This run uses the IHP SG13G2 PDK with a modified .lib file. The gates' delay, capacitance and power values were changed, so the results differ from those of the original IHP SG13G2. The other PDK files (.lef, .gds, wire RC) are unchanged.

===== src/rtl/memif_arb.sv =====
// Two-port command/burst arbiter in front of a single memory controller port.
// One transaction is outstanding at a time; beats are counted from the memory-side strobes.
module memif_arb #(
  parameter int ADDR_WIDTH = 32,
  parameter bit FIXED_PRIO = 1'b0
) (
  input  logic                  clk,
  input  logic                  rst,
  input  logic [ADDR_WIDTH-1:0] mi0_addr,
  input  logic [6:0]            mi0_len,
  input  logic                  mi0_rw,
  input  logic                  mi0_valid,
  output logic                  mi0_ready,
  input  logic [31:0]           mi0_wdata,
  output logic                  mi0_wack,
  output logic [31:0]           mi0_rdata,
  output logic                  mi0_rstb,
  input  logic [ADDR_WIDTH-1:0] mi1_addr,
  input  logic [6:0]            mi1_len,
  input  logic                  mi1_rw,
  input  logic                  mi1_valid,
  output logic                  mi1_ready,
  input  logic [31:0]           mi1_wdata,
  output logic                  mi1_wack,
  output logic [31:0]           mi1_rdata,
  output logic                  mi1_rstb,
  output logic [ADDR_WIDTH-1:0] mi_addr,
  output logic [6:0]            mi_len,
  output logic                  mi_rw,
  output logic                  mi_valid,
  input  logic                  mi_ready,
  output logic [31:0]           mi_wdata,
  input  logic                  mi_wack,
  input  logic [31:0]           mi_rdata,
  input  logic                  mi_rstb
);

  typedef enum logic [1:0] {
    ST_IDLE = 2'd0,
    ST_CMD  = 2'd1,
    ST_DATA = 2'd2
  } state_t;

  state_t     state_q, state_d;
  logic       grant_q, grant_d;
  logic       last_q, last_d;
  logic       rw_q, rw_d;
  logic [6:0] len_q, len_d;
  logic [6:0] cnt_q, cnt_d;

  logic       g_valid;
  logic [6:0] g_len;
  logic       g_rw;
  logic       beat;

  always_comb begin
    g_valid = grant_q ? mi1_valid : mi0_valid;
    g_len   = grant_q ? mi1_len   : mi0_len;
    g_rw    = grant_q ? mi1_rw    : mi0_rw;
    // only the strobe matching the latched direction advances the burst
    beat    = (state_q == ST_DATA) && (rw_q ? mi_rstb : mi_wack);
  end

  always_comb begin
    state_d = state_q;
    grant_d = grant_q;
    last_d  = last_q;
    rw_d    = rw_q;
    len_d   = len_q;
    cnt_d   = cnt_q;
    case (state_q)
      ST_IDLE: begin
        if (mi0_valid || mi1_valid) begin
          if (mi0_valid && mi1_valid) begin
            grant_d = FIXED_PRIO ? 1'b1 : ~last_q;
          end else begin
            grant_d = mi1_valid;
          end
          state_d = ST_CMD;
        end
      end
      ST_CMD: begin
        if (!g_valid) begin
          state_d = ST_IDLE;
        end else if (mi_ready) begin
          len_d   = g_len;
          rw_d    = g_rw;
          cnt_d   = 7'd0;
          state_d = ST_DATA;
        end
      end
      ST_DATA: begin
        if (beat) begin
          if (cnt_q == len_q) begin
            state_d = ST_IDLE;
            last_d  = grant_q;
          end else begin
            cnt_d = cnt_q + 7'd1;
          end
        end
      end
      default: state_d = ST_IDLE;
    endcase
  end

  always_ff @(posedge clk) begin
    if (rst) begin
      state_q <= ST_IDLE;
      grant_q <= 1'b0;
      last_q  <= 1'b1;
      rw_q    <= 1'b0;
      len_q   <= 7'd0;
      cnt_q   <= 7'd0;
    end else begin
      state_q <= state_d;
      grant_q <= grant_d;
      last_q  <= last_d;
      rw_q    <= rw_d;
      len_q   <= len_d;
      cnt_q   <= cnt_d;
    end
  end

  // Outputs are held quiet while rst is high, even before the first reset edge.
  always_comb begin
    mi_addr   = '0;
    mi_len    = 7'd0;
    mi_rw     = 1'b0;
    mi_valid  = 1'b0;
    mi0_ready = 1'b0;
    mi1_ready = 1'b0;
    mi_wdata  = 32'd0;
    mi0_wack  = 1'b0;
    mi1_wack  = 1'b0;
    mi0_rstb  = 1'b0;
    mi1_rstb  = 1'b0;
    mi0_rdata = mi_rdata;
    mi1_rdata = mi_rdata;
    if (!rst) begin
      if (state_q == ST_CMD) begin
        mi_addr   = grant_q ? mi1_addr : mi0_addr;
        mi_len    = g_len;
        mi_rw     = g_rw;
        mi_valid  = g_valid;
        mi0_ready = !grant_q && g_valid && mi_ready;
        mi1_ready =  grant_q && g_valid && mi_ready;
      end
      if (state_q != ST_IDLE) begin
        mi_wdata = grant_q ? mi1_wdata : mi0_wdata;
      end
      if (state_q == ST_DATA) begin
        mi0_wack = mi_wack && !rw_q && !grant_q;
        mi1_wack = mi_wack && !rw_q &&  grant_q;
        mi0_rstb = mi_rstb &&  rw_q && !grant_q;
        mi1_rstb = mi_rstb &&  rw_q &&  grant_q;
      end
    end
  end

endmodule

===== config.mk =====
export PLATFORM = ihp-sg13g2
export DESIGN_NAME = memif_arb
export DESIGN_NICKNAME = d
export VERILOG_FILES = /design/src/rtl/memif_arb.sv
export SDC_FILE = /design/constraint.sdc
export NUM_CORES = 1
export LEC_CHECK = 0
export BUFFER_PORTS_ARGS = -buffer_cell sg13g2_buf_2
export CAP_MARGIN = 15
export CORE_MARGIN = 35
export CORE_UTILIZATION = 35
export CTS_CLUSTER_DIAMETER = 60
export DETAILED_ROUTE_END_ITERATION = 7
export LIB_FILES = /design/modified/sg13g2_stdcell_typ_1p20V_25C.lib
export PLACE_DENSITY = 0.86
export SKIP_LAST_GASP = 1
export SYNTH_ARGS = -nofsm -noshare
export SYNTH_HDL_FRONTEND = slang
export SYNTH_SLANG_ARGS = --single-unit

===== constraint.sdc =====
create_clock -name clk -period 0.9 [get_ports clk]
set_clock_uncertainty 0.15 [all_clocks]
set_input_delay 0.09 -clock clk [delete_from_list [all_inputs] [get_ports clk]]
set_output_delay 0.09 -clock clk [all_outputs]
set_load 0.01 [all_outputs]

===== ihp-sg13g2_excerpts/config.mk =====
# From ihp-sg13g2/config.mk (excerpt)
# A value set with ?= is a default, which the design's own settings replace.
export DONT_USE_CELLS += \
sg13g2_lgcp_1 \
sg13g2_sighold \
sg13g2_slgcp_1 \
sg13g2_dfrbp_2
export IO_PLACER_V ?= Metal2
export IO_PLACER_H ?= Metal3
export MIN_ROUTING_LAYER    ?= Metal2
export MAX_ROUTING_LAYER    ?= Metal5

===== ihp-sg13g2_excerpts/tech.lef =====
# From ihp-sg13g2/lef/sg13g2_tech.lef (excerpt)
LAYER Metal2
  TYPE ROUTING ;
  DIRECTION VERTICAL ;
  PITCH 0.48 ;
  WIDTH 0.20 ;
END Metal2
LAYER Metal3
  TYPE ROUTING ;
  DIRECTION HORIZONTAL ;
  PITCH 0.42 ;
  WIDTH 0.20 ;
END Metal3
LAYER Metal4
  TYPE ROUTING ;
  DIRECTION VERTICAL ;
  PITCH 0.48 ;
  WIDTH 0.20 ;
END Metal4
LAYER Metal5
  TYPE ROUTING ;
  DIRECTION HORIZONTAL ;
  PITCH 0.42 ;
  WIDTH 0.20 ;
END Metal5
# From ihp-sg13g2/lef/sg13g2_stdcell.lef (excerpt)
SITE CoreSite
  CLASS CORE ;
  SIZE 0.48 BY 3.78 ;
END CoreSite

===== ihp-sg13g2_excerpts/setRC.tcl =====
# From ihp-sg13g2/setRC.tcl (excerpt)
# Resistance in kohm and capacitance in pF, per um of wire. Final timing uses extracted values instead.
set_layer_rc -layer Metal2 -resistance 2.53519E-03 -capacitance 1.69121E-04
set_layer_rc -layer Metal3 -resistance 1.54329E-03 -capacitance 1.82832E-04
set_layer_rc -layer Metal4 -resistance 6.31424E-04 -capacitance 1.66454E-04
set_layer_rc -layer Metal5 -resistance 6.84051E-04 -capacitance 8.57431E-05
set_wire_rc -signal -resistance 2.07259E-03 -capacitance 1.73072E-04
set_wire_rc -clock -resistance 2.48603E-03 -capacitance 1.44812E-04

===== ihp-sg13g2_excerpts/modified/cells.lib =====
/* modified .lib: these are not the original PDK's values */
/* Excerpt of the modified library that the flow read. It holds, for a selection of cell families,
   the type with the most instances after synthesis of run 1. Some cells of the worst setup path
   after layout of run 1 are included. Delay tables are given for some arcs of that path, cut to the
   rows and columns near its slews and loads. Where several tables fit an arc's edges, the slowest
   sets its delay; tables that set no delay on this path are left out. Further tables are examples,
   with their first few index points only. Everything else is left out. */
/* /design/modified/sg13g2_stdcell_typ_1p20V_25C.lib (modified) */
library (sg13g2_stdcell_typ_1p20V_25C) {
  delay_model : table_lookup;
  capacitive_load_unit (1,pf);
  leakage_power_unit : "1pW";
  time_unit : "1ns";
  voltage_unit : "1V";
  nom_voltage : 1.2;
  power_lut_template (POWER_7x7ds1) {
    variable_1 : input_transition_time;
    variable_2 : total_output_net_capacitance;
  }
  lu_table_template (TIMING_DELAY_7x7ds1) {
    variable_1 : input_net_transition;
    variable_2 : total_output_net_capacitance;
  }
  power_lut_template (passive_POWER_7x1ds1) {
    variable_1 : input_transition_time;
  }
  cell (sg13g2_a21o_1) {
    area : 12.7008;
    pin (X) {
      direction : "output";
      function : "((A1*A2)+B1)";
      timing () {
        related_pin : "A1";
        timing_sense : positive_unate;
        timing_type : combinational;
        when : "!B1";
        cell_rise (TIMING_DELAY_7x7ds1) {
          index_1 ("0.0186, 0.0966, 0.174");
          index_2 ("0.001, 0.0234");
          values ( \
            "0.0694611, 0.130256", \
            "0.100313, 0.161215", \
            "0.122178, 0.184045" \
          );
        }
      }
    }
    pin (A1) {
      direction : "input";
      capacitance : 0.00173925;
      rise_capacitance : 0.00173439;
      fall_capacitance : 0.00174412;
    }
    pin (A2) {
      direction : "input";
      capacitance : 0.0017967;
      rise_capacitance : 0.00182489;
      fall_capacitance : 0.0017685;
    }
    pin (B1) {
      direction : "input";
      capacitance : 0.00168424;
      rise_capacitance : 0.00172541;
      fall_capacitance : 0.00164308;
    }
  }
  cell (sg13g2_a21oi_1) {
    area : 9.072;
    cell_leakage_power : 259.863;
    pin (Y) {
      direction : "output";
      function : "!((A1*A2)+B1)";
      timing () {
        related_pin : "A2";
        timing_sense : negative_unate;
        timing_type : combinational;
        cell_fall (TIMING_DELAY_7x7ds1) {
          index_1 ("0.0186, 0.0966, 0.174");
          index_2 ("0.001, 0.0234, 0.039");
          values ( \
            "0.0376047, 0.118889, 0.173938", \
            "0.0623717, 0.151001, 0.206507", \
            "0.0786521, 0.178814, 0.236553" \
          );
        }
      }
      internal_power () {
        related_pin : "B1";
        rise_power (POWER_7x7ds1) {
          index_1 ("0.0186, 0.0966");
          index_2 ("0.001, 0.0234, 0.039");
          values ( \
            "0.00282212, 0.00338519, 0.00333325", \
            "0.00274732, 0.00307201, 0.00313245" \
          );
        }
      }
    }
    pin (A1) {
      direction : "input";
      capacitance : 0.00192891;
      rise_capacitance : 0.00191099;
      fall_capacitance : 0.00194683;
    }
    pin (A2) {
      direction : "input";
      capacitance : 0.00195167;
      rise_capacitance : 0.00198132;
      fall_capacitance : 0.00192202;
    }
    pin (B1) {
      direction : "input";
      capacitance : 0.00184211;
      rise_capacitance : 0.00188723;
      fall_capacitance : 0.00179699;
    }
  }
  cell (sg13g2_and4_1) {
    area : 14.5152;
    cell_leakage_power : 309.894;
    pin (X) {
      direction : "output";
      function : "(A*B*C*D)";
      timing () {
        related_pin : "A";
        timing_sense : positive_unate;
        timing_type : combinational;
        cell_rise (TIMING_DELAY_7x7ds1) {
          index_1 ("0.0186, 0.0966");
          index_2 ("0.001, 0.0234, 0.039");
          values ( \
            "0.124023, 0.214348, 0.264018", \
            "0.156807, 0.24788, 0.297461" \
          );
        }
      }
    }
    pin (A) {
      direction : "input";
      capacitance : 0.00189582;
      rise_capacitance : 0.00188512;
      fall_capacitance : 0.00190651;
    }
    pin (B) {
      direction : "input";
      capacitance : 0.00199663;
      rise_capacitance : 0.00202421;
      fall_capacitance : 0.00196905;
    }
    pin (C) {
      direction : "input";
      capacitance : 0.00199295;
      rise_capacitance : 0.00202798;
      fall_capacitance : 0.00195793;
    }
    pin (D) {
      direction : "input";
      capacitance : 0.00199932;
      rise_capacitance : 0.0020419;
      fall_capacitance : 0.00195674;
    }
  }
  cell (sg13g2_buf_1) {
    area : 7.2576;
    cell_leakage_power : 146.722;
    pin (X) {
      direction : "output";
      function : "A";
      internal_power () {
        related_pin : "A";
        rise_power (POWER_7x7ds1) {
          index_1 ("0.0186, 0.0966");
          index_2 ("0.001, 0.0234, 0.039");
          values ( \
            "0.00708588, 0.00759428, 0.00758122", \
            "0.00674938, 0.0071661, 0.00726133" \
          );
        }
      }
    }
    pin (A) {
      direction : "input";
      capacitance : 0.0014712;
      rise_capacitance : 0.00149027;
      fall_capacitance : 0.00145213;
    }
  }
  cell (sg13g2_buf_2) {
    area : 9.072;
    pin (X) {
      direction : "output";
      function : "A";
      timing () {
        related_pin : "A";
        timing_sense : positive_unate;
        timing_type : combinational;
        cell_rise (TIMING_DELAY_7x7ds1) {
          index_1 ("0.0186, 0.0966, 0.174");
          index_2 ("0.001, 0.0468");
          values ( \
            "0.0420512, 0.0946515", \
            "0.0701313, 0.123542", \
            "0.0882998, 0.142822" \
          );
        }
      }
    }
    pin (A) {
      direction : "input";
      capacitance : 0.00170252;
      rise_capacitance : 0.00173095;
      fall_capacitance : 0.00167409;
    }
  }
  cell (sg13g2_dfrbpq_1) {
    area : 48.9888;
    cell_leakage_power : 929.139;
    pin (Q) {
      direction : "output";
      function : "IQ";
      timing () {
        related_pin : "CLK";
        timing_sense : non_unate;
        timing_type : rising_edge;
        cell_rise (TIMING_DELAY_7x7ds1) {
          index_1 ("0.0186, 0.0966, 0.174");
          index_2 ("0.001, 0.0234");
          values ( \
            "0.0953503, 0.135149", \
            "0.118269, 0.158418", \
            "0.133927, 0.174003" \
          );
        }
      }
    }
    pin (CLK) {
      direction : "input";
      capacitance : 0.00224344;
      rise_capacitance : 0.00240517;
      fall_capacitance : 0.00205475;
      internal_power () {
        rise_power (passive_POWER_7x1ds1) {
          index_1 ("0.0186, 0.0966, 0.174");
          values ( \
            "0.00894791, 0.00863501, 0.00865639" \
          );
        }
      }
    }
    pin (D) {
      direction : "input";
      capacitance : 0.00114989;
      rise_capacitance : 0.00114172;
      fall_capacitance : 0.00115807;
    }
    pin (RESET_B) {
      direction : "input";
      capacitance : 0.00412019;
      rise_capacitance : 0.00412824;
      fall_capacitance : 0.00411349;
    }
    ff (IQ,IQN) {
      clear : "RESET_B'";
      clocked_on : "CLK";
      next_state : "D";
    }
  }
  cell (sg13g2_inv_1) {
    area : 5.4432;
    cell_leakage_power : 149.318;
    pin (Y) {
      direction : "output";
      function : "!(A)";
      timing () {
        related_pin : "A";
        timing_sense : negative_unate;
        timing_type : combinational;
        cell_rise (TIMING_DELAY_7x7ds1) {
          index_1 ("0.0186, 0.0966, 0.174");
          index_2 ("0.001, 0.0234, 0.039");
          values ( \
            "0.0199478, 0.08235, 0.124293", \
            "0.0386384, 0.123558, 0.167172", \
            "0.0479755, 0.156199, 0.2049" \
          );
        }
      }
    }
    pin (A) {
      direction : "input";
      capacitance : 0.00229396;
      rise_capacitance : 0.00233536;
      fall_capacitance : 0.00225257;
    }
  }
  cell (sg13g2_mux2_1) {
    area : 18.144;
    cell_leakage_power : 347.338;
    pin (X) {
      direction : "output";
      function : "(!S*A0)+(S*A1)";
      timing () {
        related_pin : "A0";
        timing_sense : positive_unate;
        timing_type : combinational;
        cell_rise (TIMING_DELAY_7x7ds1) {
          index_1 ("0.0186, 0.0966, 0.174");
          index_2 ("0.001, 0.0234, 0.039");
          values ( \
            "0.0738744, 0.139909, 0.181417", \
            "0.107082, 0.173428, 0.215026", \
            "0.12968, 0.196861, 0.238592" \
          );
        }
      }
    }
    pin (A0) {
      direction : "input";
      capacitance : 0.00197419;
      rise_capacitance : 0.00200434;
      fall_capacitance : 0.00194404;
    }
    pin (A1) {
      direction : "input";
      capacitance : 0.00204807;
      rise_capacitance : 0.0020781;
      fall_capacitance : 0.00201805;
    }
    pin (S) {
      direction : "input";
      capacitance : 0.00358572;
      rise_capacitance : 0.00361858;
      fall_capacitance : 0.00355286;
    }
  }
  cell (sg13g2_nand3_1) {
    area : 9.072;
    cell_leakage_power : 149.958;
    pin (Y) {
      direction : "output";
      function : "!(A*B*C)";
    }
    pin (A) {
      direction : "input";
      capacitance : 0.00215983;
      rise_capacitance : 0.0021868;
      fall_capacitance : 0.00213285;
    }
    pin (B) {
      direction : "input";
      capacitance : 0.00225712;
      rise_capacitance : 0.00233618;
      fall_capacitance : 0.00217805;
    }
    pin (C) {
      direction : "input";
      capacitance : 0.00223438;
      rise_capacitance : 0.00232519;
      fall_capacitance : 0.00214357;
    }
  }
  cell (sg13g2_nand4_1) {
    area : 10.8864;
    pin (Y) {
      direction : "output";
      function : "!(A*B*C*D)";
      timing () {
        related_pin : "D";
        timing_sense : negative_unate;
        timing_type : combinational;
        cell_fall (TIMING_DELAY_7x7ds1) {
          index_1 ("0.0186, 0.0966");
          index_2 ("0.001, 0.0234");
          values ( \
            "0.0696833, 0.219148", \
            "0.091387, 0.243587" \
          );
        }
      }
    }
    pin (A) {
      direction : "input";
      capacitance : 0.00215327;
      rise_capacitance : 0.00217685;
      fall_capacitance : 0.00212969;
    }
    pin (B) {
      direction : "input";
      capacitance : 0.00225775;
      rise_capacitance : 0.00233023;
      fall_capacitance : 0.00218527;
    }
    pin (C) {
      direction : "input";
      capacitance : 0.0022718;
      rise_capacitance : 0.00235381;
      fall_capacitance : 0.00218979;
    }
    pin (D) {
      direction : "input";
      capacitance : 0.00224951;
      rise_capacitance : 0.00234095;
      fall_capacitance : 0.00215806;
    }
  }
  cell (sg13g2_nor2_1) {
    area : 7.2576;
    cell_leakage_power : 95.362;
    pin (Y) {
      direction : "output";
      function : "!(A+B)";
    }
    pin (A) {
      direction : "input";
      capacitance : 0.00234132;
      rise_capacitance : 0.00231938;
      fall_capacitance : 0.00236327;
    }
    pin (B) {
      direction : "input";
      capacitance : 0.00224768;
      rise_capacitance : 0.00230443;
      fall_capacitance : 0.00219091;
    }
  }
  cell (sg13g2_nor4_2) {
    area : 21.7728;
    pin (Y) {
      direction : "output";
      function : "!(A+B+C+D)";
      timing () {
        related_pin : "D";
        timing_sense : negative_unate;
        timing_type : combinational;
        cell_rise (TIMING_DELAY_7x7ds1) {
          index_1 ("0.0186, 0.0966, 0.174");
          index_2 ("0.001, 0.0468, 0.078");
          values ( \
            "0.0541713, 0.295725, 0.456424", \
            "0.0752874, 0.318012, 0.479332", \
            "0.0908367, 0.341767, 0.50293" \
          );
        }
      }
    }
    pin (A) {
      direction : "input";
      capacitance : 0.00443434;
      rise_capacitance : 0.00438311;
      fall_capacitance : 0.00448556;
    }
    pin (B) {
      direction : "input";
      capacitance : 0.00440221;
      rise_capacitance : 0.00438885;
      fall_capacitance : 0.00441556;
    }
    pin (C) {
      direction : "input";
      capacitance : 0.00436749;
      rise_capacitance : 0.00438912;
      fall_capacitance : 0.00434586;
    }
    pin (D) {
      direction : "input";
      capacitance : 0.00426116;
      rise_capacitance : 0.00440338;
      fall_capacitance : 0.00411893;
    }
  }
  cell (sg13g2_o21ai_1) {
    area : 9.072;
    cell_leakage_power : 254.546;
    pin (Y) {
      direction : "output";
      function : "!((A1+A2)*B1)";
      timing () {
        related_pin : "A1";
        timing_sense : negative_unate;
        timing_type : combinational;
        cell_rise (TIMING_DELAY_7x7ds1) {
          index_1 ("0.0186, 0.0966");
          index_2 ("0.001, 0.0234, 0.039");
          values ( \
            "0.0581521, 0.194555, 0.287956", \
            "0.082953, 0.222748, 0.316395" \
          );
        }
      }
    }
    pin (A1) {
      direction : "input";
      capacitance : 0.00337155;
      rise_capacitance : 0.00346418;
      fall_capacitance : 0.00327892;
    }
    pin (A2) {
      direction : "input";
      capacitance : 0.0033406;
      rise_capacitance : 0.00352754;
      fall_capacitance : 0.00315366;
    }
    pin (B1) {
      direction : "input";
      capacitance : 0.00320963;
      rise_capacitance : 0.00329962;
      fall_capacitance : 0.00311964;
    }
  }
  cell (sg13g2_or2_1) {
    area : 9.072;
    cell_leakage_power : 183.832;
    pin (X) {
      direction : "output";
      function : "(A+B)";
      timing () {
        related_pin : "A";
        timing_sense : positive_unate;
        timing_type : combinational;
        cell_rise (TIMING_DELAY_7x7ds1) {
          index_1 ("0.0186, 0.0966, 0.174");
          index_2 ("0.001, 0.0234, 0.039");
          values ( \
            "0.0501664, 0.108883, 0.147539", \
            "0.0832421, 0.142425, 0.181127", \
            "0.104572, 0.164529, 0.203195" \
          );
        }
      }
    }
    pin (A) {
      direction : "input";
      capacitance : 0.00227125;
      rise_capacitance : 0.00226256;
      fall_capacitance : 0.00227993;
    }
    pin (B) {
      direction : "input";
      capacitance : 0.00211335;
      rise_capacitance : 0.00216104;
      fall_capacitance : 0.00206565;
    }
  }
  cell (sg13g2_tiehi) {
    area : 7.2576;
    cell_leakage_power : 131.81;
    pin (L_HI) {
      direction : "output";
      function : "1";
    }
  }
  cell (sg13g2_xnor2_1) {
    area : 14.5152;
    cell_leakage_power : 348.633;
    pin (Y) {
      direction : "output";
      function : "!(A^B)";
      timing () {
        related_pin : "B";
        timing_sense : positive_unate;
        timing_type : combinational;
        when : "A";
        cell_rise (TIMING_DELAY_7x7ds1) {
          index_1 ("0.0186, 0.0966");
          index_2 ("0.001, 0.0234");
          values ( \
            "0.0401624, 0.0795886", \
            "0.0591953, 0.0995106" \
          );
        }
      }
    }
    pin (A) {
      direction : "input";
      capacitance : 0.00460987;
      rise_capacitance : 0.00463708;
      fall_capacitance : 0.00458265;
    }
    pin (B) {
      direction : "input";
      capacitance : 0.00417241;
      rise_capacitance : 0.00418988;
      fall_capacitance : 0.00415495;
    }
  }
}

(results with the modified .lib)
# Cells and area after synthesis of run 1, for the excerpt's cell types
# synth_cell_usage
lib_cell	n	total_area_um2
buf_1	95	689.5
nor2_1	89	645.9
a21oi_1	72	653.2
dfrbpq_1	19	930.8
mux2_1	12	217.7
nand3_1	10	90.7
nand4_1	7	76.2
inv_1	7	38.1
xnor2_1	4	58.1
or2_1	4	36.3
buf_2	3	27.2
o21ai_1	3	27.2
nor4_2	1	21.8
and4_1	1	14.5
a21o_1	1	12.7
tiehi	1	7.3
other types (15)	124	1184.8
total	453	4731.9

# Slew, load and delay along the final worst setup path of run 1
# With extracted wires. A load is pins plus wire; the timer also models wire resistance, so a delay can differ from the table's value at that load.
# layout_path_start
path_type	reg-to-reg
launch_clk_at_ns	0.1317
# layout_arcs
lib_cell	arc	edges	input_wire_delay_ns	input_slew_ns	load_cap_pF	cell_delay_ns
dfrbpq_1	CLK -> Q	rise -> rise	0.0000	0.0312	0.0101	0.1152
xnor2_1	B -> Y	rise -> rise	0.0001	0.0308	0.0051	0.0504
nand4_1	D -> Y	rise -> fall	0.0001	0.0425	0.0055	0.1066
nor4_2	D -> Y	fall -> rise	0.0001	0.0815	0.0164	0.1526
buf_2	A -> X	rise -> rise	0.0004	0.1684	0.0248	0.1150
buf_2	A -> X	rise -> rise	0.0005	0.0480	0.0113	0.0645
a21o_1	A1 -> X	rise -> rise	0.0001	0.0261	0.0078	0.0908
a21oi_1	A2 -> Y	rise -> fall	0.0001	0.0391	0.0093	0.0751
# layout_capture
arrival_ns	0.9034
t_required_ns	0.8038
setup_slack_ns	-0.0996

(results with the modified .lib)
==> results of run 1 <==
==> metal layers <==
layer | global-route usage | routed length [µm] | vias up
Metal5 | 0 | 18 | -
Metal2 | 0.236 | 14900 | 1967
Metal1 | - | - | 1949
Metal3 | 0.112 | 9290 | 337
Metal4 | 0.00693 | 2230 | 4
==> sequential cells by signal, indices dropped and copies added (netlist names) <==
| signal | cells |
|---|---|
| cnt_q | 7 |
| len_q | 7 |
| state_q | 2 |
| grant_q | 1 |
| last_q | 1 |
| rw_q | 1 |
==> critical path: stages (launching register included) <==
cell and delay [ns]:
dfrbpq_1 0.12, xnor2_1 0.05, nand4_1 0.11, nor4_2 0.15, buf_2 0.12, buf_2 0.06, a21o_1 0.09, a21oi_1 0.08
==> placed cells by master (no fill, tap or decap), drive strengths merged, types with 2 or more instances in the layout <==
cell and instances:
nor2b 78, nor2 89, nand3 10, nand2 9
o21ai 3, nor4 4, mux2 12, inv 8
buf 345, dfrbpq 19, dlygate4sd3 2, nor3 15
tiehi 19, or2 4, nand2b 5, xor2 3
a21oi 72, or4 3, xnor2 4, nand4 7
==> power by group <==
group	switching [mW]	internal [mW]
clock	0.189	0.258
sequential	0.0139	0.954
combinational	0.608	1.11
==> per-stage QoR <==
stage | TNS [ns] | instances | utilization | power [mW] | cell area (µm²)
2_1_floorplan | -0.0688 | 471 | - | 1.53 | 4860
3_3_place_gp | -0.0678 | 677 | 0.514 | 1.93 | 6770
3_5_place_dp | -0.241 | 677 | 0.514 | 1.98 | 6770
4_1_cts | -0.0725 | 703 | 0.576 | 2.66 | 7580
5_1_grt | -5.86 | 719 | 0.682 | 3.26 | 8980
6_report | -2.29 | 719 | 0.682 | 3.13 | 8980
==> how the worst min path moves through the flow <==
stage                                    to  slack, ns  cells past startpoint                   from
floorplan             len_q[1]$_SDFFE_PP0P_       0.04                      2  len_q[1]$_SDFFE_PP0P_
global placement              mi0_rdata[18]       0.03                      0           mi_rdata[18]
detailed placement            mi0_rdata[18]       0.03                      0           mi_rdata[18]
CTS                 state_q[0]$_SDFFE_PP0P_     0.0008                      4               mi_ready
global route           grant_q$_SDFFE_PP0P_       0.03                      4              mi0_valid
finish                 grant_q$_SDFFE_PP0P_       0.02                      4              mi0_valid
==> timing repair <==
action,in CTS,in global routing
pin swaps,11,70
gates resized for setup,87,175
setup buffers,19,18
hold buffers,2,0
setup endpoints to repair,90,92
endpoints found under the hold margin,2,0
==> cells by family after synthesis <==
group / count (synthesis) / synth area share
compound gates: 78 / 0.152
flops: 19 / 0.197
xor+xnor: 7 / 0.0215
simple gates: 229 / 0.415
mux: 12 / 0.0460
buf+inv: 107 / 0.168
other cells: 1 / 0.00153
==> area by class of cell <==
class | instances | area (µm²)
Clock buffer | 5 | 72.6
Clock inverter | 1 | 5.44
Fill cell | 603 | 4190
Inverter | 7 | 38.1
Multi-Input combinational cell | 326 | 3500
Sequential cell | 19 | 936
Tie cell | 19 | 138
Timing Repair Buffer | 342 | 4290
==> flow_metrics.tcl, run 1 <==
set metrics [dict create \
    die_w_um 186 \
    drive_gt1_frac 0.573 \
    fmax_mhz 1000 \
    p_leak_nw 705 \
    crit_fanout 5 \
    peakVddDrop_uv 3550 \
    powerDensity_mw_per_mm2 349 \
    synth_area_mm2 0.00473 \
    vias 4257 \
    cp-end-kind "register" \
    ys_seq_area_frac 0.197 \
    synthTopCellsByArea "dfrbpq_1, nor2b_1, buf_1" \
    cp.arrival_ns 0.90 \
    r2r_slack_ns -0.1 \
    routed_via_density 5.92 \
    root_buffer "buf_4" \
    hold_ws_ns 0.0208 \
    cts_buffers 5 \
    ant_nets 0 \
    cap_viol_max_count 0 \
    grt_start_max_net_pins 9 \
    violations "setup timing" \
    setup_slack_ns -0.0996 \
    antenna_found_initial 0 \
    cp-startpoint "len_q[4]$_SDFFE_PP0P_" \
    nWellTaps 0 \
    port_buffers 229 \
    die_area_mm2 0.0347 \
    avgSynthCellArea_um2 10.4 \
    final_hold_viol_count 0 \
    insertion_delay_ns 0.13 \
    grt-ovfl-total 0 \
    synth_warnings 1 \
    grt_pass1_wl_mm 31.2 \
    netlist.top_cell.by_area "dfrbpq_1" \
    drv_fanout 0 \
    initial_core_util 0.359 \
    outcome "finished, violations left" \
    period_minus_slack_ns 1.00 \
    cp.required_ns 0.80 \
    grtUsageTotal 0.0853 \
    ff2ff_path_depth 7 \
    reg2reg_from "len_q[4]$_SDFFE_PP0P_" \
    finalSetupViolCount 83 \
    core-area_mm2 0.0132 \
    drc 0 \
    path_clk_slew_ns 0.03 \
    ys_types 31 \
    synth_flop_cell "dfrbpq_1" \
    routedWlPerCell_um 36.7 \
    clock_path_buffers 2 \
    cts_num_sinks 19 \
    period_share 1.11 \
    cts_tree "done" \
    preCtsSetupSlack_ns -0.0642 \
    r2r-end "state_q[1]$_SDFFE_PP0P_" \
    dpl.hpwl_mm 20.0 \
    slew_viol_final 0 \
    rows 30 \
    final_nets 903 \
    ios 326 \
    slew_headroom 0.933 \
    htreeDepth 2 \
    dr.pass1.iters 5 \
    place.gp.congestion 0.623 \
    ys_seq_elements 19 \
    syn_to_final_growth_pct 89.9 \
    worst_pin_slew_ns 0.168 \
    netlist.area_leader.share 0.197 \
    diodes 0 \
    synth_most_common_cell "buf_1" \
    synth_common_cells "buf_1, nor2_1, nor2b_1, a21oi_1, dfrbpq_1" \
    drt_wl_total_mm 26.4 \
    rsz0062_at_grt "true" \
    drtIter0Drc 484 \
    critPathKind "reg2reg" \
    syn_inst 453 \
    die_h_um 186 \
    cp-start-kind "register" \
    worstHoldPathType "in2reg" \
    grt_pass1_vias 3677 \
    crit_path_end "state_q[1]$_SDFFE_PP0P_" \
]
Power figures use the tool's default switching activity.
==> inputs of run 2 (changes only) <==
--- a/config.mk
+++ b/config.mk
@@ -5,14 +5,15 @@
 export SDC_FILE = /design/constraint.sdc
 export NUM_CORES = 1
 export LEC_CHECK = 0
-export BUFFER_PORTS_ARGS = -buffer_cell sg13g2_buf_2
 export CAP_MARGIN = 15
 export CORE_MARGIN = 35
-export CORE_UTILIZATION = 35
+export CORE_UTILIZATION = 56
+export CTS_BUF_LIST = sg13g2_buf_8
 export CTS_CLUSTER_DIAMETER = 60
 export DETAILED_ROUTE_END_ITERATION = 7
+export DONT_BUFFER_PORTS = 1
 export LIB_FILES = /design/modified/sg13g2_stdcell_typ_1p20V_25C.lib
-export PLACE_DENSITY = 0.86
+export PLACE_DENSITY = 0.81
 export SKIP_LAST_GASP = 1
 export SYNTH_ARGS = -nofsm -noshare
 export SYNTH_HDL_FRONTEND = slang
(results with the modified .lib)
==> run 2 against run 1 <==
  * The flow finishes with violations (hold timing, setup timing)
  * Clock power is 61% higher
  * Count of clock-buffer cells in the layout unchanged
  * Sequential cell count stayed put
  * Non-clock buffer count decreased by 191
  * Final area decreased by 31%
  * Sequential power barely moved
  * Critical path depth down 2
  * Die area down 24%
  * Critical path type unchanged
  * Largest power group unchanged
==> flow_metrics.tcl, run 2 (synthesis gave the netlist of run 1 again) <==
set metrics [dict create \
    outcome "finished, violations left" \
    violations "hold timing, setup timing" \
    reg_top3 "cnt_q: 7 flops, len_q: 7 flops, state_q: 2 flops" \
    place.gp.congestion 0.640 \
    die_h_um 162 \
    drt-metal2-wl_mm 10.1 \
    root_buffer "buf_8" \
    period_share 1.05 \
    path_clk_slew_ns 0.02 \
    period_minus_slack_ns 0.948 \
    p_leak_nw 312 \
    grt_start_max_net_pins 15 \
    worstHoldPathType "in2reg" \
    clock_path_buffers 2 \
    core-area_mm2 0.00797 \
    grt-ovfl-total 0 \
    slew_headroom 0.938 \
    insertion_delay_ns 0.10 \
    vias 3507 \
    cp.required_ns 0.78 \
    antenna_found_initial 0 \
    syn_to_final_growth_pct 30.7 \
    drive_gt1_frac 0.314 \
    hold_ws_ns -0.00692 \
    peakVddDrop_uv 3970 \
    grtUsageTotal 0.0965 \
    cap_viol_max_count 0 \
    final_hold_viol_count 3 \
    layout_common_cells "nor2b_1, a21oi_1, buf_2" \
    cts_buffers 5 \
    die_w_um 162 \
    cts_num_sinks 19 \
    cts_tree "done" \
    drc 0 \
    worst_pin_slew_ns 0.155 \
    routedWlPerCell_um 41.6 \
    cp-end-kind "register" \
    total_power_mw 2.72 \
    wl_metal3_mm 10.3 \
    nFillCells 317 \
    initial_core_util 0.594 \
    diodes 0 \
    port_buffers 0 \
    setup_slack_ns -0.0485 \
    drt_wl_total_mm 22.0 \
    cp-start-kind "register" \
    grt_pass1_vias 2988 \
    critPathKind "reg2reg" \
    rsz0062_at_grt "true" \
    cp.arrival_ns 0.83 \
    dr.pass1.iters 5 \
    slew_viol_final 0 \
    htreeDepth 2 \
    powerDensity_mw_per_mm2 439 \
    dpl.hpwl_mm 17.3 \
    drtIter0Drc 317 \
    finish.utilization 0.776 \
    wl_metal4_mm 1.53 \
    finalSetupViolCount 22 \
    routed_via_density 6.64 \
    die_area_mm2 0.0262 \
    grt_pass1_wl_mm 26.7 \
    final_nets 712 \
    ios 326 \
    nWellTaps 0 \
    fmax_mhz 1050 \
    rows 23 \
    final_common_cell "nor2b_1" \
    final.setup.tns_ns -0.402 \
    crit_fanout 2 \
    drv_fanout 0 \
    ant_nets 0 \
]
==> run 2: metrics by stage <==
stage / cell area (µm²) / setup WS (ns) / hold slack (ns) / cells
after floorplan: 4860 / -0.0576 / 0.0411 / 471
after CTS: 5460 / -0.0192 / -0.00445 / 504
after global routing: 6190 / -0.0788 / 0.0123 / 528
final: 6190 / -0.0485 / -0.00692 / 528
after detailed placement: 5090 / -0.0857 / -0.00169 / 492
after global placement: 5090 / 0.0145 / -0.00634 / 492
==> run 2: path summary, 6_finish.rpt <==
| check | start | slack, ns | cells past startpoint | end |
|---|---|---|---|---|
| worst min register to register | len_q[5]$_SDFFE_PP0P_ | 0.07 | 2 | len_q[5]$_SDFFE_PP0P_ |
| worst max-delay path | cnt_q[4]$_SDFFE_PP0P_ | -0.05 | 5 | last_q$_SDFFE_PP1P_ |
| worst min-delay path | rst | -0.007 | 3 | cnt_q[2]$_SDFFE_PP0P_ |
| worst max register to register | cnt_q[4]$_SDFFE_PP0P_ | -0.05 | 5 | last_q$_SDFFE_PP1P_ |
==> run 2: layer usage <==
metal / share of wire / track usage
Metal2: 0.46 / 0.224
Metal3: 0.47 / 0.165
Metal4: 0.069 / 0.00320
Metal5: 0 / 0
==> run 2: area by class of cell <==
cell class | count | area [µm²] | area share
Clock buffer | 5 | 118 | 0.0191
Clock inverter | 1 | 5.44 | 0.000880
Inverter | 7 | 38.1 | 0.00616
Multi-Input combinational cell | 326 | 3270 | 0.528
Sequential cell | 19 | 940 | 0.152
Tie cell | 19 | 138 | 0.0223
Timing Repair Buffer | 151 | 1680 | 0.271
==> run 2: report_power, final <==
| part | internal [mW] | switching (mW) | total [mW] |
|---|---|---|---|
| Clock | 0.511 | 0.210 | 0.721 |
| Combinational | 0.573 | 0.453 | 1.03 |
| Sequential | 0.958 | 0.0122 | 0.970 |
==> run 2: worst max-delay path: stages (launching register included) <==
cell and delay (ns):
dfrbpq_2 0.11, xnor2_1 0.05, nand4_1 0.12, nor4_2 0.12, and3_1 0.17, mux2_1 0.15
==> run 2: what timing repair did <==
action / 4_1_cts / 5_1_grt
hold buffers: 4 / 0
setup buffers: 2 / 22
resized for setup: 42 / 98
endpoints found under the setup margin: 74 / 87
hold endpoints to repair: 16 / 0
pin swaps: 3 / 19
==> inputs of run 3 (changes only) <==
--- a/config.mk
+++ b/config.mk
@@ -13,7 +13,7 @@
 export DETAILED_ROUTE_END_ITERATION = 7
 export DONT_BUFFER_PORTS = 1
 export LIB_FILES = /design/modified/sg13g2_stdcell_typ_1p20V_25C.lib
-export PLACE_DENSITY = 0.81
+export PLACE_DENSITY = 0.78
 export SKIP_LAST_GASP = 1
 export SYNTH_ARGS = -nofsm -noshare
 export SYNTH_HDL_FRONTEND = slang
==> constraint.sdc (replaced) <==
create_clock -name clk -period 1.01 [get_ports clk]
set_clock_uncertainty 0.15 [all_clocks]
set_input_delay 0.0505 -clock clk [delete_from_list [all_inputs] [get_ports clk]]
set_output_delay 0.0505 -clock clk [all_outputs]
set_load 0.01 [all_outputs]
(results with the modified .lib)
==> run 3 against run 2 <==
  * The flow now finishes without violations
  * Sequential share of layout area up 1.4 points
  * Largest power group is now sequential cells
  * Final area down 8.9%
  * Worst setup slack better by 0.077 ns
  * Sequential power down 11%
  * Largest cell class unchanged
==> flow_metrics.tcl, run 3 (synthesis gave the netlist of run 1 again) <==
set metrics [dict create \
    powerDensity_mw_per_mm2 405 \
    gr-max-usage-layer "Metal2" \
    root_buffer "buf_8" \
    antenna_found_initial 0 \
    cp-start-kind "register" \
    drive_gt1_frac 0.105 \
    die_w_um 162 \
    outcome "completed" \
    nWellTaps 0 \
    final_hold_viol_count 0 \
    wl_metal4_mm 1.63 \
    core-area_mm2 0.00797 \
    rows 23 \
    grt_start_max_net_pins 21 \
    drv_fanout 0 \
    vias 3289 \
    drt-metal2-wl_mm 9.98 \
    ios 326 \
    period_minus_slack_ns 0.981 \
    ant_nets 0 \
    placed_area_mm2 0.00463 \
    slew_headroom 0.921 \
    cts_buffers 5 \
    port_buffers 0 \
    final_cell_area_mm2 0.00563 \
    p_leak_nw 366 \
    slew_viol_final 0 \
    critPathSlowestCell "nor2_1" \
    min_path_cells 3 \
    insertion_delay_ns 0.10 \
    r2r_slack_ns 0.06 \
    routed_via_density 6.67 \
    grtUsagemetal3 0.189 \
    place.gp.congestion 0.636 \
    clock_path_buffers 2 \
    min_to "len_q[6]$_SDFFE_PP0P_" \
    cp.required_ns 0.81 \
    r2r-end "cnt_q[1]$_SDFFE_PP0P_" \
    cts_num_sinks 19 \
    path_clk_slew_ns 0.02 \
    finalSetupViolCount 0 \
    cp.arrival_ns 0.78 \
    reg2reg_from "grant_q$_SDFFE_PP0P_" \
    ff2ff_path_depth 6 \
    drt_wl_total_mm 23.0 \
    dpl.hpwl_mm 16.3 \
    gr-usage-metal2 0.246 \
    cap_viol_max_count 0 \
    dr.pass1.iters 5 \
    initial_core_util 0.594 \
    layout_common_cells "nor2_1, nor2b_1, a21oi_1" \
    fmax_mhz 1020 \
    peakVddDrop_uv 7470 \
    grt-ovfl-total 0 \
    critPathKind "reg2out" \
    reg_top3 "cnt_q: 7 flops, len_q: 7 flops, state_q: 2 flops" \
    routedWlPerCell_um 46.6 \
    final_nets 677 \
    diodes 0 \
    die_h_um 162 \
    finish.utilization 0.707 \
    cts_tree "done" \
    crit_fanout 8 \
    use_metal4 0.0128 \
    cp-end-kind "output pin" \
    grt_pass1_wl_mm 29.6 \
    final_common_cell "nor2_1" \
    htreeDepth 2 \
    postCtsSetupBuffers 0 \
    worstHoldPathType "in2reg" \
    wl_metal3_mm 11.4 \
    period_share 0.972 \
    drc 0 \
    rsz0062_at_grt "true" \
    hold_path_startpoint "mi1_len[6]" \
    die_area_mm2 0.0262 \
    crit_top_cell "nor2_1" \
    grt_pass1_vias 2991 \
    drtIter0Drc 351 \
    critPathMaxStageDelay_ns 0.17 \
    grtUsageTotal 0.110 \
    worst_pin_slew_ns 0.198 \
    syn_to_final_growth_pct 19.1 \
    crit_chain "nor2_1, or2_1, buf_2, buf_1, nor2_1" \
]
run 3: cell types whose count changed in the layout (fill, tap and decap cells not counted), moves of 6 or more:
cell | before | now
buf_2 | 62 | 24
a21oi_1 | 64 | 70
buf_1 | 54 | 42
nor2b_2 | 13 | 3
a21oi_2 | 8 | 2
nor2_1 | 56 | 79
nor2_2 | 33 | 10
buf_8 | 28 | 6
dlygate4sd3_1 | 4 | 45
nor2b_1 | 65 | 75
run 3: critical path: cells and delay by family, from the launching register on:
| family | cells | cell delay, ns |
|---|---|---|
| DFF | 1 | 0.14 |
| and+or+nand+nor | 3 | 0.35 |
| buffers and inverters | 2 | 0.19 |
run 3: cell type report:
cell class | instances | area [µm²]
multi-input cells | 326 | 3060
fillers | 378 | 2340
repair buffers | 116 | 1340
flip-flops and latches | 19 | 933
tie cells | 19 | 138
clock buffers | 5 | 118
inverters | 7 | 38.1
clock inverters | 1 | 5.44
run 3: metal layers:
metal,share of wire,up-vias
Metal2,0.43,1599
Metal4,0.071,2
Metal3,0.49,197
Metal1,-,1491
Metal5,0.00035,-
run 3: through the flow:
stage          hold WS (ns)  total power, mW  setup slack [ns]  std cells  setup TNS [ns]
3_5_place_dp        -0.0489             1.40            0.0277        439               0
6_report             0.0209             2.28            0.0287        493               0
3_3_place_gp        -0.0489             1.38            0.0728        439               0
4_1_cts             0.00495             2.22           0.00626        490               0
5_1_grt              0.0295             2.39           -0.0247        493         -0.0914
2_1_floorplan       0.00119             1.36            0.0524        471               0
run 3: report_power, final:
| group | switching (mW) | internal [mW] |
|---|---|---|
| Sequential | 0.0136 | 0.852 |
| Combinational | 0.407 | 0.393 |
| Clock | 0.160 | 0.455 |
run 3: timing repair:
action / in CTS / in global routing
endpoints found under the hold margin: 83 / 0
endpoints found under the setup margin: 3 / 39
resized for setup: 2 / 33
hold buffers: 45 / 0
run 3: worst max-delay path by stage:
stage,cells past startpoint,to,start
after floorplan,6,last_q$_SDFFE_PP1P_,cnt_q[0]$_SDFFE_PP0P_
after global placement,6,cnt_q[5]$_SDFFE_PP0P_,rw_q$_SDFFE_PP0P_
after detailed placement,7,cnt_q[3]$_SDFFE_PP0P_,cnt_q[4]$_SDFFE_PP0P_
after CTS,9,mi_addr[9],grant_q$_SDFFE_PP0P_
after global routing,5,mi_wdata[2],state_q[0]$_SDFFE_PP0P_
final,5,mi_wdata[2],state_q[0]$_SDFFE_PP0P_
